<file path="config.mk">
export PLATFORM = asap7
export DESIGN_NAME = hazard_tracker
export DESIGN_NICKNAME = d
export VERILOG_FILES = /design/src/rtl/hazard_tracker_pkg.sv /design/src/rtl/hz_stage_reg.sv /design/src/rtl/hazard_tracker.sv
export SDC_FILE = /design/constraint.sdc
export NUM_CORES = 1
export LEC_CHECK = 0
export BUFFER_PORTS_ARGS = -buffer_cell BUFx3_ASAP7_75t_R
export CAP_MARGIN = 20
export CORE_ASPECT_RATIO = 2
export CORE_MARGIN = 1
export CORE_UTILIZATION = 40
export CORNER = BC
export DETAILED_ROUTE_END_ITERATION = 12
export PLACE_DENSITY_LB_ADDON = 0.3
export SLEW_MARGIN = 0
export SYNTH_ARGS = -nofsm -noshare
export SYNTH_HDL_FRONTEND = slang
export SYNTH_SLANG_ARGS = --single-unit
export TNS_END_PERCENT = 5
</file>
<file path="constraint.sdc">
# times in ps, capacitances in fF
create_clock -name clk -period 360 [get_ports clk]
set_input_delay 18 -clock clk [delete_from_list [all_inputs] [get_ports clk]]
set_output_delay 18 -clock clk [all_outputs]
set_load 0.5 [all_outputs]
</file>
<file path="src/rtl/hazard_tracker_pkg.sv">
// Purpose: shared types and constants for the producer-side hazard tracker.
// Latency: n/a (types, constants and a pure helper function only).
// Backpressure: n/a.
package hazard_tracker_pkg;

    // Tuse encoding: this operand is not read by the instruction.
    localparam logic [1:0] TUSE_NONE = 2'd3;

    // Tnew encodings. A PC+8 or lui result is ready as soon as it enters E.
    localparam logic [1:0] TNEW_PC8  = 2'd0;
    localparam logic [1:0] TNEW_ALU  = 2'd1;
    localparam logic [1:0] TNEW_LOAD = 2'd2;

    // Per-stage bookkeeping for one in-flight instruction.
    typedef struct packed {
        logic       reg_write;
        logic [4:0] a3;
        logic [1:0] tnew;
    } hz_entry_t;

    // A bubble writes nothing and has no pending result.
    localparam hz_entry_t HZ_BUBBLE = '{reg_write: 1'b0, a3: 5'd0, tnew: TNEW_PC8};

    // Count remaining latency down by one stage, holding at zero.
    function automatic logic [1:0] dec_tnew(input logic [1:0] t);
        return (t == 2'd0) ? 2'd0 : t - 2'd1;
    endfunction

endpackage

</file>
<file path="src/rtl/hz_stage_reg.sv">
// Purpose: one pipeline stage of {RegWrite, A3, Tnew} bookkeeping.
// Latency: 1 cycle, d to q.
// Backpressure: none; loads every cycle, bubble input overrides the data.
// Ports: clk/reset (sync, active-high), bubble (load HZ_BUBBLE),
//        dec_en (count Tnew down while loading), d (incoming entry), q (held entry).
module hz_stage_reg
    import hazard_tracker_pkg::*;
(
    input  logic      clk,
    input  logic      reset,
    input  logic      bubble,
    input  logic      dec_en,
    input  hz_entry_t d,
    output hz_entry_t q
);

    always_ff @(posedge clk) begin
        if (reset || bubble) begin
            q <= HZ_BUBBLE;
        end else begin
            q.reg_write <= d.reg_write;
            q.a3        <= d.a3;
            q.tnew      <= dec_en ? dec_tnew(d.tnew) : d.tnew;
        end
    end

endmodule

</file>
<file path="src/rtl/hazard_tracker.sv">
// Purpose: track destination/Tnew of E, M, W instructions and raise stall on D-stage RAW hazards.
// Latency: stage outputs registered (1 cycle per stage); stall is combinational from D inputs.
// Backpressure: stall freezes PC/D upstream and injects a bubble into E; flush overrides stall.
// Ports: A1_D/A2_D/Tuse_*_D (D-stage operand reads), RegWrite_D/A3_D/Tnew_D (D-stage producer),
//        flush (bubble E/M/W), per-stage RegWrite/A3/Tnew outputs, stall, stall_cycles (saturating).
module hazard_tracker
    import hazard_tracker_pkg::*;
#(
    parameter int CNT_W = 16
) (
    input  logic             clk,
    input  logic             reset,
    input  logic [4:0]       A1_D,
    input  logic [4:0]       A2_D,
    input  logic [1:0]       Tuse_rs_D,
    input  logic [1:0]       Tuse_rt_D,
    input  logic             RegWrite_D,
    input  logic [4:0]       A3_D,
    input  logic [1:0]       Tnew_D,
    input  logic             flush,
    output logic             RegWrite_E,
    output logic             RegWrite_M,
    output logic             RegWrite_W,
    output logic [4:0]       A3_E,
    output logic [4:0]       A3_M,
    output logic [4:0]       A3_W,
    output logic [1:0]       Tnew_E,
    output logic [1:0]       Tnew_M,
    output logic [1:0]       Tnew_W,
    output logic             stall,
    output logic [CNT_W-1:0] stall_cycles
);

    hz_entry_t d_ent, e_q, m_q, w_q;

    assign d_ent = '{reg_write: RegWrite_D, a3: A3_D, tnew: Tnew_D};

    // A stage blocks an operand when it will write that (non-zero) register
    // later than the D instruction needs to consume it.
    function automatic logic hz(input hz_entry_t s, input logic [4:0] a, input logic [1:0] tuse);
        return s.reg_write && (s.a3 != 5'd0) && (s.a3 == a) &&
               (tuse != TUSE_NONE) && (tuse < s.tnew);
    endfunction

    // W is never checked: a legal Tnew has always reached zero by then.
    always_comb begin
        stall = 1'b0;
        if (!reset && !flush) begin
            stall = hz(e_q, A1_D, Tuse_rs_D) | hz(e_q, A2_D, Tuse_rt_D) |
                    hz(m_q, A1_D, Tuse_rs_D) | hz(m_q, A2_D, Tuse_rt_D);
        end
    end

    hz_stage_reg u_stage_e (
        .clk    (clk),
        .reset  (reset),
        .bubble (flush | stall),
        .dec_en (1'b0),
        .d      (d_ent),
        .q      (e_q)
    );

    hz_stage_reg u_stage_m (
        .clk    (clk),
        .reset  (reset),
        .bubble (flush),
        .dec_en (1'b1),
        .d      (e_q),
        .q      (m_q)
    );

    hz_stage_reg u_stage_w (
        .clk    (clk),
        .reset  (reset),
        .bubble (flush),
        .dec_en (1'b1),
        .d      (m_q),
        .q      (w_q)
    );

    // Flush leaves the count alone; only reset clears it.
    always_ff @(posedge clk) begin
        if (reset) begin
            stall_cycles <= '0;
        end else if (stall && !(&stall_cycles)) begin
            stall_cycles <= stall_cycles + {{(CNT_W-1){1'b0}}, 1'b1};
        end
    end

    assign RegWrite_E = e_q.reg_write;
    assign RegWrite_M = m_q.reg_write;
    assign RegWrite_W = w_q.reg_write;
    assign A3_E       = e_q.a3;
    assign A3_M       = m_q.a3;
    assign A3_W       = w_q.a3;
    assign Tnew_E     = e_q.tnew;
    assign Tnew_M     = m_q.tnew;
    assign Tnew_W     = w_q.tnew;

endmodule

</file>
==> results.json, run 1 <==
{
  "viasPerCell": 5.185,
  "yosys-top-cells-count": "INVx1, DFFHQNx1, AND2x2",
  "clockBufferDepth": 2,
  "vias": 2022,
  "skew_ps": 2.475,
  "grt_max_degree": 17,
  "p_per_area_mw_per_mm2": 8951,
  "grt_remaining_overflow": 0,
  "clock_latency_ps": 42,
  "cts_tree": "done",
  "crit_type": "reg -> out",
  "fp-row-count": 43,
  "fp.dieH_um": 13.92,
  "area_growth_pct": 35.61,
  "wl_um": 565,
  "yosysUniqueCellTypes": 25,
  "required_ps": 342,
  "post-route-min-period_ps": 264.0,
  "finalHoldViolations": 0,
  "io_buffer_count": 65,
  "tightestPinTransition_ps": 89.33,
  "nets": 328,
  "drc": 0,
  "synth_nets": 243,
  "core_area_um2": 68.34,
  "path_cells": "XNOR2x2 -> OR5x1 -> OAI22x1 -> OA211x2 -> OAI21x1 -> INVx2 -> BUFx3",
  "io_pins": 66,
  "synthArstFlopShare_pct": 0,
  "rsz0062_at_grt": "false",
  "place.gp.congestion": 0.5274,
  "whs_endpoint": "u_stage_m.q[1]$_SDFF_PP0_",
  "maxCapViolations": 0,
  "grt_usage_pct": 6.632,
  "fmax_mhz": 3787,
  "max_stage_delay_ps": 47,
  "synth_seq_cells": 40,
  "run_status": "complete, no violations",
  "dr.pass1.iters": 3,
  "ant_nets": 0,
  "final_area_um2": 38.53,
  "slew_viol_final": 0,
  "diodes": 0,
  "synth_most_common_cell": "INVx1",
  "tns_ps": 0,
  "cp-start-kind": "flop",
  "start_util_pct": 41.58,
  "synth_area_um2": 28.42,
  "ys_warn_count": 1,
  "place_area_um2": 36.06,
  "crit_fanout": 6,
  "p_leak_nw": 26.02,
  "layout-drive-gt1-share_pct": 56.58,
  "h-tree-depth": 2,
  "ir_worst_vdd_mv": 5.317,
  "setup_viol": 0,
  "ys_seq_area_share_pct": 41.05,
  "grt_pass1_wl_um": 902,
  "die_x_um": 7.959,
  "cts_root_buffer": "BUFx4",
  "maxSlewHeadroom_pct": 72.09,
  "r2r_cells": 7,
  "min_path_type": "in -> reg",
  "whs_path_depth": 4,
  "synthTopCellsByArea": "DFFHQNx1, XNOR2x2, AND2x2",
  "synth_top_area_cell": "DFFHQNx1",
  "reg2reg_from": "stall_cycles[6]$_SDFFE_PP0P_",
  "synth_top_area_share_pct": 41.05,
  "timing.final.crit_share_pct": 73.35,
  "crit_arrival_ps": 246,
  "cts.sinks": 40,
  "die_area_um2": 110.8,
  "grt_pass1_vias": 2192,
  "wl_per_cell_um": 1.449,
  "critPathCaptureType": "output pin",
  "clk_pin_slew_ps": 18,
  "worst_path_max_delay_cell": "DFFHQNx1",
  "min_from": "flush",
  "drt_iter0_drc": 22,
  "synth.avg_cell_area_um2": 0.1303,
  "ys.flop_type": "DFFHQNx1",
  "r2r_end": "stall_cycles[0]$_SDFFE_PP0P_",
  "reg2reg_setup_slack_ps": 114,
  "post_cts_resized": 0,
  "cts_buffers": 5,
  "dp_hpwl_um": 467.3,
  "synthCells": 218
}
## how the worst max path moves through the flow
| stage | to | from | slack [ps] |
|---|---|---|---|
| after CTS | stall | u_stage_m.q[2]$_SDFF_PP0_ | 95 |
| after floorplan | stall_cycles[4]$_SDFFE_PP0P_ | stall_cycles[6]$_SDFFE_PP0P_ | 122 |
| after global routing | stall | u_stage_e.q[4]$_SDFF_PP0_ | 88 |
| after detailed placement | stall_cycles[0]$_SDFFE_PP0P_ | stall_cycles[6]$_SDFFE_PP0P_ | 110 |
| after global placement | stall_cycles[0]$_SDFFE_PP0P_ | stall_cycles[6]$_SDFFE_PP0P_ | 111 |
| final | stall | u_stage_m.q[2]$_SDFF_PP0_ | 96 |
## layout by cell type (no fill, tap or decap), types with 4 or more instances in the layout
cell       n
OA211x2   13
BUFx3     65
OR2x2      6
AND3x1     4
BUFx2     19
INVx1     45
OAI21x1    8
BUFx4      5
OA21x2    12
OR3x1      7
DFFHQNx1  40
XNOR2x2   22
OR5x1      7
OR4x1      6
AND2x2    23
NOR2x1     5
## per-stage QoR
stage	util [%]	power [mW]	hold slack, ps	setup WS, ps	std cells
global placement	52.76	0.2128	31.62	110.7	363
floorplan	-	0.1984	20.96	122.2	218
CTS	56.39	0.3474	3.952	95.02	390
detailed placement	52.76	0.2130	32.15	110.1	363
finish	56.39	0.3449	4.850	95.95	390
global route	56.39	0.3533	3.978	88.36	390
## layout make-up
cell class              instances  area (um2)
fillers                       374       29.80
multi-input cells             126       14.17
well taps                      86       2.508
clock buffers                   8       1.094
inverters                      46       2.027
flip-flops and latches         40       11.66
repair buffers                 84       7.071
## worst max-delay path, delay by kind of cell, from the launching register on
family / cells / cell delay [ps]
flops: 1 / 47
simple gates: 1 / 36
compound gates: 3 / 59
xor+xnor: 1 / 28
buf+inv: 2 / 32
## kinds of logic (layout without fill, tap and decap cells)
group                     Yosys count  after routing  synth area share [%]
DFF                                40             40                 41.05
buffers and inverters              52            138                 9.082
AOI/OAI and AO/OA                  39             39                 15.60
xor gates and xnor gates           22             22                 12.42
and+or+nand+nor                    65             65                 21.86
## repair_timing
action / 4_1_cts / 5_1_grt
hold buffers: 19 / 0
setup buffers: 0 / 0
endpoints found under the hold margin: 12 / 0
## registers in the layout, summed over array words and instances, names as in the netlist
signal,count
stall_cycles,16
u_stage_e.q,8
u_stage_m.q,8
u_stage_w.q,8
## power breakdown
| group | leakage (nW) | switching, mW | internal, mW | total (mW) |
|---|---|---|---|---|
| clock | 0.924 | 0.0568 | 0.0773 | 0.134 |
| combinational | 18.5 | 0.0136 | 0.0264 | 0.0400 |
| sequential | 6.58 | 0.00209 | 0.169 | 0.171 |
| total | 26.0 | 0.0725 | 0.272 | 0.345 |
## routing by layer
metal	global-route usage (%)	up-vias	routed length, um
M3	15.09	83	313
M2	9.809	1022	165
M5	4.181	0	44
M6	0	0	0
M1	-	874	-
M7	0	-	0
M4	2.868	43	41
Power figures use the tool's default switching activity.
==> inputs of run 2 (changes only) <==
==> constraint.sdc (replaced) <==
# times in ps, capacitances in fF
create_clock -name clk -period 267 [get_ports clk]
set_input_delay 13.35 -clock clk [delete_from_list [all_inputs] [get_ports clk]]
set_output_delay 13.35 -clock clk [all_outputs]
set_load 0.5 [all_outputs]
==> results.json, run 2 (same netlist as run 1, synthesis figures left out) <==
{
  "run_status": "complete, no violations",
  "timing.final.crit_share_pct": 95.97,
  "skew_ps": 3.002,
  "grt_pass1_wl_um": 922,
  "ir_worst_vdd_mv": 6.055,
  "crit_fanout": 6,
  "placed_cells": 367,
  "setup_viol": 0,
  "dp_slack_ps": 18.34,
  "instances_no_fill": 393,
  "start_util_pct": 41.58,
  "power.share.sequential_pct": 54.5,
  "drc": 0,
  "fillCellCount": 412,
  "viasPerCell": 5.321,
  "finalHoldViolations": 0,
  "die_x_um": 7.959,
  "p_int_uw": 326.8,
  "tns_ps": 0,
  "grt_max_degree": 16,
  "p_clk_share_pct": 32.7,
  "cts_tree": "done",
  "cts_root_buffer": "BUFx4",
  "io_buffer_count": 65,
  "post-route-min-period_ps": 256.2,
  "min_path_type": "in -> reg",
  "worst_slack_ps": 10.76,
  "h-tree-depth": 2,
  "tightestPinTransition_ps": 91.58,
  "core_area_um2": 68.34,
  "rsz0062_at_grt": "false",
  "fp-row-count": 43,
  "critPathCaptureType": "output pin",
  "ant_nets": 0,
  "dp_hpwl_um": 478.1,
  "fp.dieH_um": 13.92,
  "layout-drive-gt1-share_pct": 57.00,
  "fmax_mhz": 3903,
  "place.gp.congestion": 0.5199,
  "crit_arrival_ps": 243,
  "cts_buffers": 5,
  "die_area_um2": 110.8,
  "maxCapViolations": 0,
  "largest_reg_flops": 16,
  "grt_pass1_vias": 2264,
  "cts.sinks": 40,
  "area_growth_pct": 35.46,
  "p_comb_share_pct": 12.8,
  "whs_ps": 0.7672,
  "io_pins": 66,
  "p_per_area_mw_per_mm2": 10990,
  "dr.pass1.iters": 4,
  "mostFrequentLayoutCell": "BUFx3",
  "wl_m2_um": 159,
  "most-common-layout-cells": "BUFx3, INVx1, DFFHQNx1",
  "diodes": 0,
  "clk_pin_slew_ps": 17,
  "sw_frac_of_total_pct": 22.71,
  "drt_iter0_drc": 31,
  "cp-start-kind": "flop",
  "slew_viol_final": 0,
  "wl_um": 578,
  "p_leak_nw": 26.14,
  "largest-register": "stall_cycles",
  "crit_type": "reg -> out",
  "m3_length_um": 333,
  "nets": 331,
  "wl_m4_um": 45,
  "vias": 2091,
  "post_cts_resized": 0,
  "grt_usage_pct": 6.873,
  "power_switching_uw": 96.04,
  "maxSlewHeadroom_pct": 71.38,
  "clockBufferDepth": 2,
  "grt_remaining_overflow": 0,
  "clock_latency_ps": 43,
  "wl_per_cell_um": 1.471,
  "required_ps": 254
}
run 2: metrics by stage:
stage	power (mW)	cell area, um2	utilization, %
after CTS	0.4248	38.49	56.33
after global routing	0.4333	38.49	56.33
after detailed placement	0.2876	36.41	53.27
after global placement	0.2873	36.41	53.27
after floorplan	0.2675	28.42	-
final	0.4229	38.49	56.33
run 2: path summary, 6_finish.rpt:
path	from	end	slack (ps)	cells after the start
worst max register to register	stall_cycles[4]$_SDFFE_PP0P_	stall_cycles[0]$_SDFFE_PP0P_	21	7
worst min register to register	stall_cycles[15]$_SDFFE_PP0P_	stall_cycles[15]$_SDFFE_PP0P_	40	1
worst min-delay path	flush	u_stage_w.q[1]$_SDFF_PP0_	0.8	4
worst max-delay path	u_stage_m.q[2]$_SDFF_PP0_	stall	11	7
run 2: layer usage:
metal,share of wire [%],track usage [%]
M2,28,9.532
M3,58,16.29
M4,7.8,2.908
M5,6.7,4.144
M6,0,0
M7,0,0
run 2: power by group through the flow:
stage	registers [mW]	clock network (mW)	logic (mW)
after global placement	0.239	0	0.0484
after global routing	0.231	0.146	0.0566
after floorplan	0.239	0	0.0289
after detailed placement	0.239	0	0.0486
final	0.231	0.138	0.0542
after CTS	0.231	0.139	0.0547
run 2: layout make-up:
type | instances | area (um2) | area share (%)
inverters | 46 | 2.027 | 5.265
repair buffers | 87 | 7.348 | 19.09
well taps | 86 | 2.508 | 6.515
flip-flops and latches | 40 | 11.66 | 30.30
clock buffers | 8 | 0.7727 | 2.008
multi-input cells | 126 | 14.17 | 36.82
run 2: critical path: stages (launching register included):
cell and delay [ps]:
DFFHQNx1 47, XNOR2x2 28, OR5x1 35, OAI22x1 11, OA211x2 29, OAI21x1 19
INVx2 15, BUFx3 14
run 2: timing repair:
action | in CTS | in global routing
hold endpoints to repair | 12 | 0
setup buffers | 0 | 0
hold buffers | 18 | 0
==> inputs of run 3 (changes only) <==
==> constraint.sdc (replaced) <==
# times in ps, capacitances in fF
create_clock -name clk -period 315 [get_ports clk]
set_input_delay 15.75 -clock clk [delete_from_list [all_inputs] [get_ports clk]]
set_output_delay 15.75 -clock clk [all_outputs]
set_load 0.5 [all_outputs]
==> results.json, run 3 (same netlist as run 1, synthesis figures left out) <==
{
  "cts_root_buffer": "BUFx4",
  "timing.final.crit_share_pct": 83.25,
  "instances_no_fill": 389,
  "cts_buffers": 5,
  "fmax_mhz": 3813,
  "finalHoldViolations": 0,
  "p_leak_nw": 25.75,
  "dr.pass1.iters": 2,
  "setup_viol": 0,
  "diodes": 0,
  "fp.dieH_um": 13.92,
  "wl_m2_um": 158,
  "maxSlewHeadroom_pct": 71.87,
  "critPathCaptureType": "output pin",
  "cts_tree": "done",
  "dp_slack_ps": 65.06,
  "required_ps": 299,
  "cp-start-kind": "flop",
  "ant_nets": 0,
  "tightestPinTransition_ps": 90.00,
  "top_layer_used": "M5",
  "largest-register": "stall_cycles",
  "mostFrequentLayoutCell": "BUFx3",
  "whs_ps": 2.293,
  "place_area_um2": 36.06,
  "critical_path.startpoint": "u_stage_e.q[4]$_SDFF_PP0_",
  "slew_viol_final": 0,
  "run_status": "complete, no violations",
  "grt_pass1_wl_um": 889,
  "grt_max_degree": 17,
  "most-common-layout-cells": "BUFx3, INVx1, DFFHQNx1",
  "h-tree-depth": 2,
  "post-route-min-period_ps": 262.2,
  "grt_usage_pct": 6.622,
  "tns_ps": 0,
  "grt_remaining_overflow": 0,
  "crit_arrival_ps": 246,
  "postCtsSetupRepairBufs": 0,
  "wl_per_cell_um": 1.434,
  "drc": 0,
  "viasPerCell": 5.180,
  "clk_pin_slew_ps": 18,
  "die_area_um2": 110.8,
  "die_x_um": 7.959,
  "crit_type": "reg -> out",
  "vias": 2015,
  "io_buffer_count": 65,
  "io_pins": 66,
  "ir_worst_vdd_mv": 6.066,
  "m3_length_um": 312,
  "min_path_type": "in -> reg",
  "grt_pass1_vias": 2158,
  "nets": 327,
  "wl_um": 558,
  "clockBufferDepth": 2,
  "dp_hpwl_um": 461.1,
  "reg2reg_from": "stall_cycles[6]$_SDFFE_PP0P_",
  "placed_cells": 363,
  "final_area_um2": 38.26,
  "post_cts_resized": 0,
  "start_util_pct": 41.58,
  "largest_reg_flops": 16,
  "place.gp.congestion": 0.5270,
  "cts.sinks": 40,
  "drt_iter0_drc": 27,
  "skew_ps": 2.217,
  "core_area_um2": 68.34,
  "fp-row-count": 43,
  "maxCapViolations": 0,
  "layout-drive-gt1-share_pct": 56.44,
  "wl_m4_um": 46,
  "rsz0062_at_grt": "false",
  "min_from": "flush",
  "clock_latency_ps": 42,
  "crit_fanout": 6,
  "worst_slack_ps": 52.77,
  "p_per_area_mw_per_mm2": 9694,
  "area_growth_pct": 34.64
}
==> run 3: cell type report <==
type	instances	area, um2
inverters	46	2.027
fillers	391	30.08
repair buffers	83	6.998
well taps	86	2.508
clock buffers	7	0.8165
flip-flops and latches	40	11.66
clock inverters	1	0.07290
multi-input cells	126	14.17
==> run 3: per-stage QoR <==
| step | total power, mW | util, % |
|---|---|---|
| 6_report | 0.3709 | 55.98 |
| 5_1_grt | 0.3809 | 55.98 |
| 4_1_cts | 0.3733 | 55.98 |
| 3_5_place_dp | 0.2434 | 52.76 |
| 3_3_place_gp | 0.2432 | 52.76 |
| 2_1_floorplan | 0.2268 | - |
==> run 3: worst max-delay path: stages, from the launching register on <==
cell and delay (ps):
DFFHQNx1 47, XNOR2x2 28, OR5x1 36, OAI22x1 12, OA211x2 29, OAI21x1 19
INVx2 17, BUFx3 15
==> run 3: final timing paths <==
path                                    to  slack (ps)  depth (start not counted)
min reg2reg  stall_cycles[15]$_SDFFE_PP0P_          39                          1
max reg2reg   stall_cycles[0]$_SDFFE_PP0P_          70                          7
max                                  stall          53                          7
min              u_stage_m.q[1]$_SDFF_PP0_           2                          4
==> run 3: what timing repair did <==
item,in CTS,in global routing
hold endpoints to repair,12,0
endpoints found under the setup margin,0,0
hold buffers,18,0
==> run 3: where the power goes <==
group | internal (mW) | leakage (nW) | switching (mW)
registers | 0.193 | 6.58 | 0.00238
clock network | 0.0651 | 0.701 | 0.0649
logic | 0.0299 | 18.5 | 0.0156
==> run 3: per-layer routing <==
metal  vias up  global-route usage [%]
M3          88                   15.58
M6           0                       0
M1         872                       -
M2        1014                   9.313
M5           0                   3.885
M4          41                   2.947
M7           -                       0
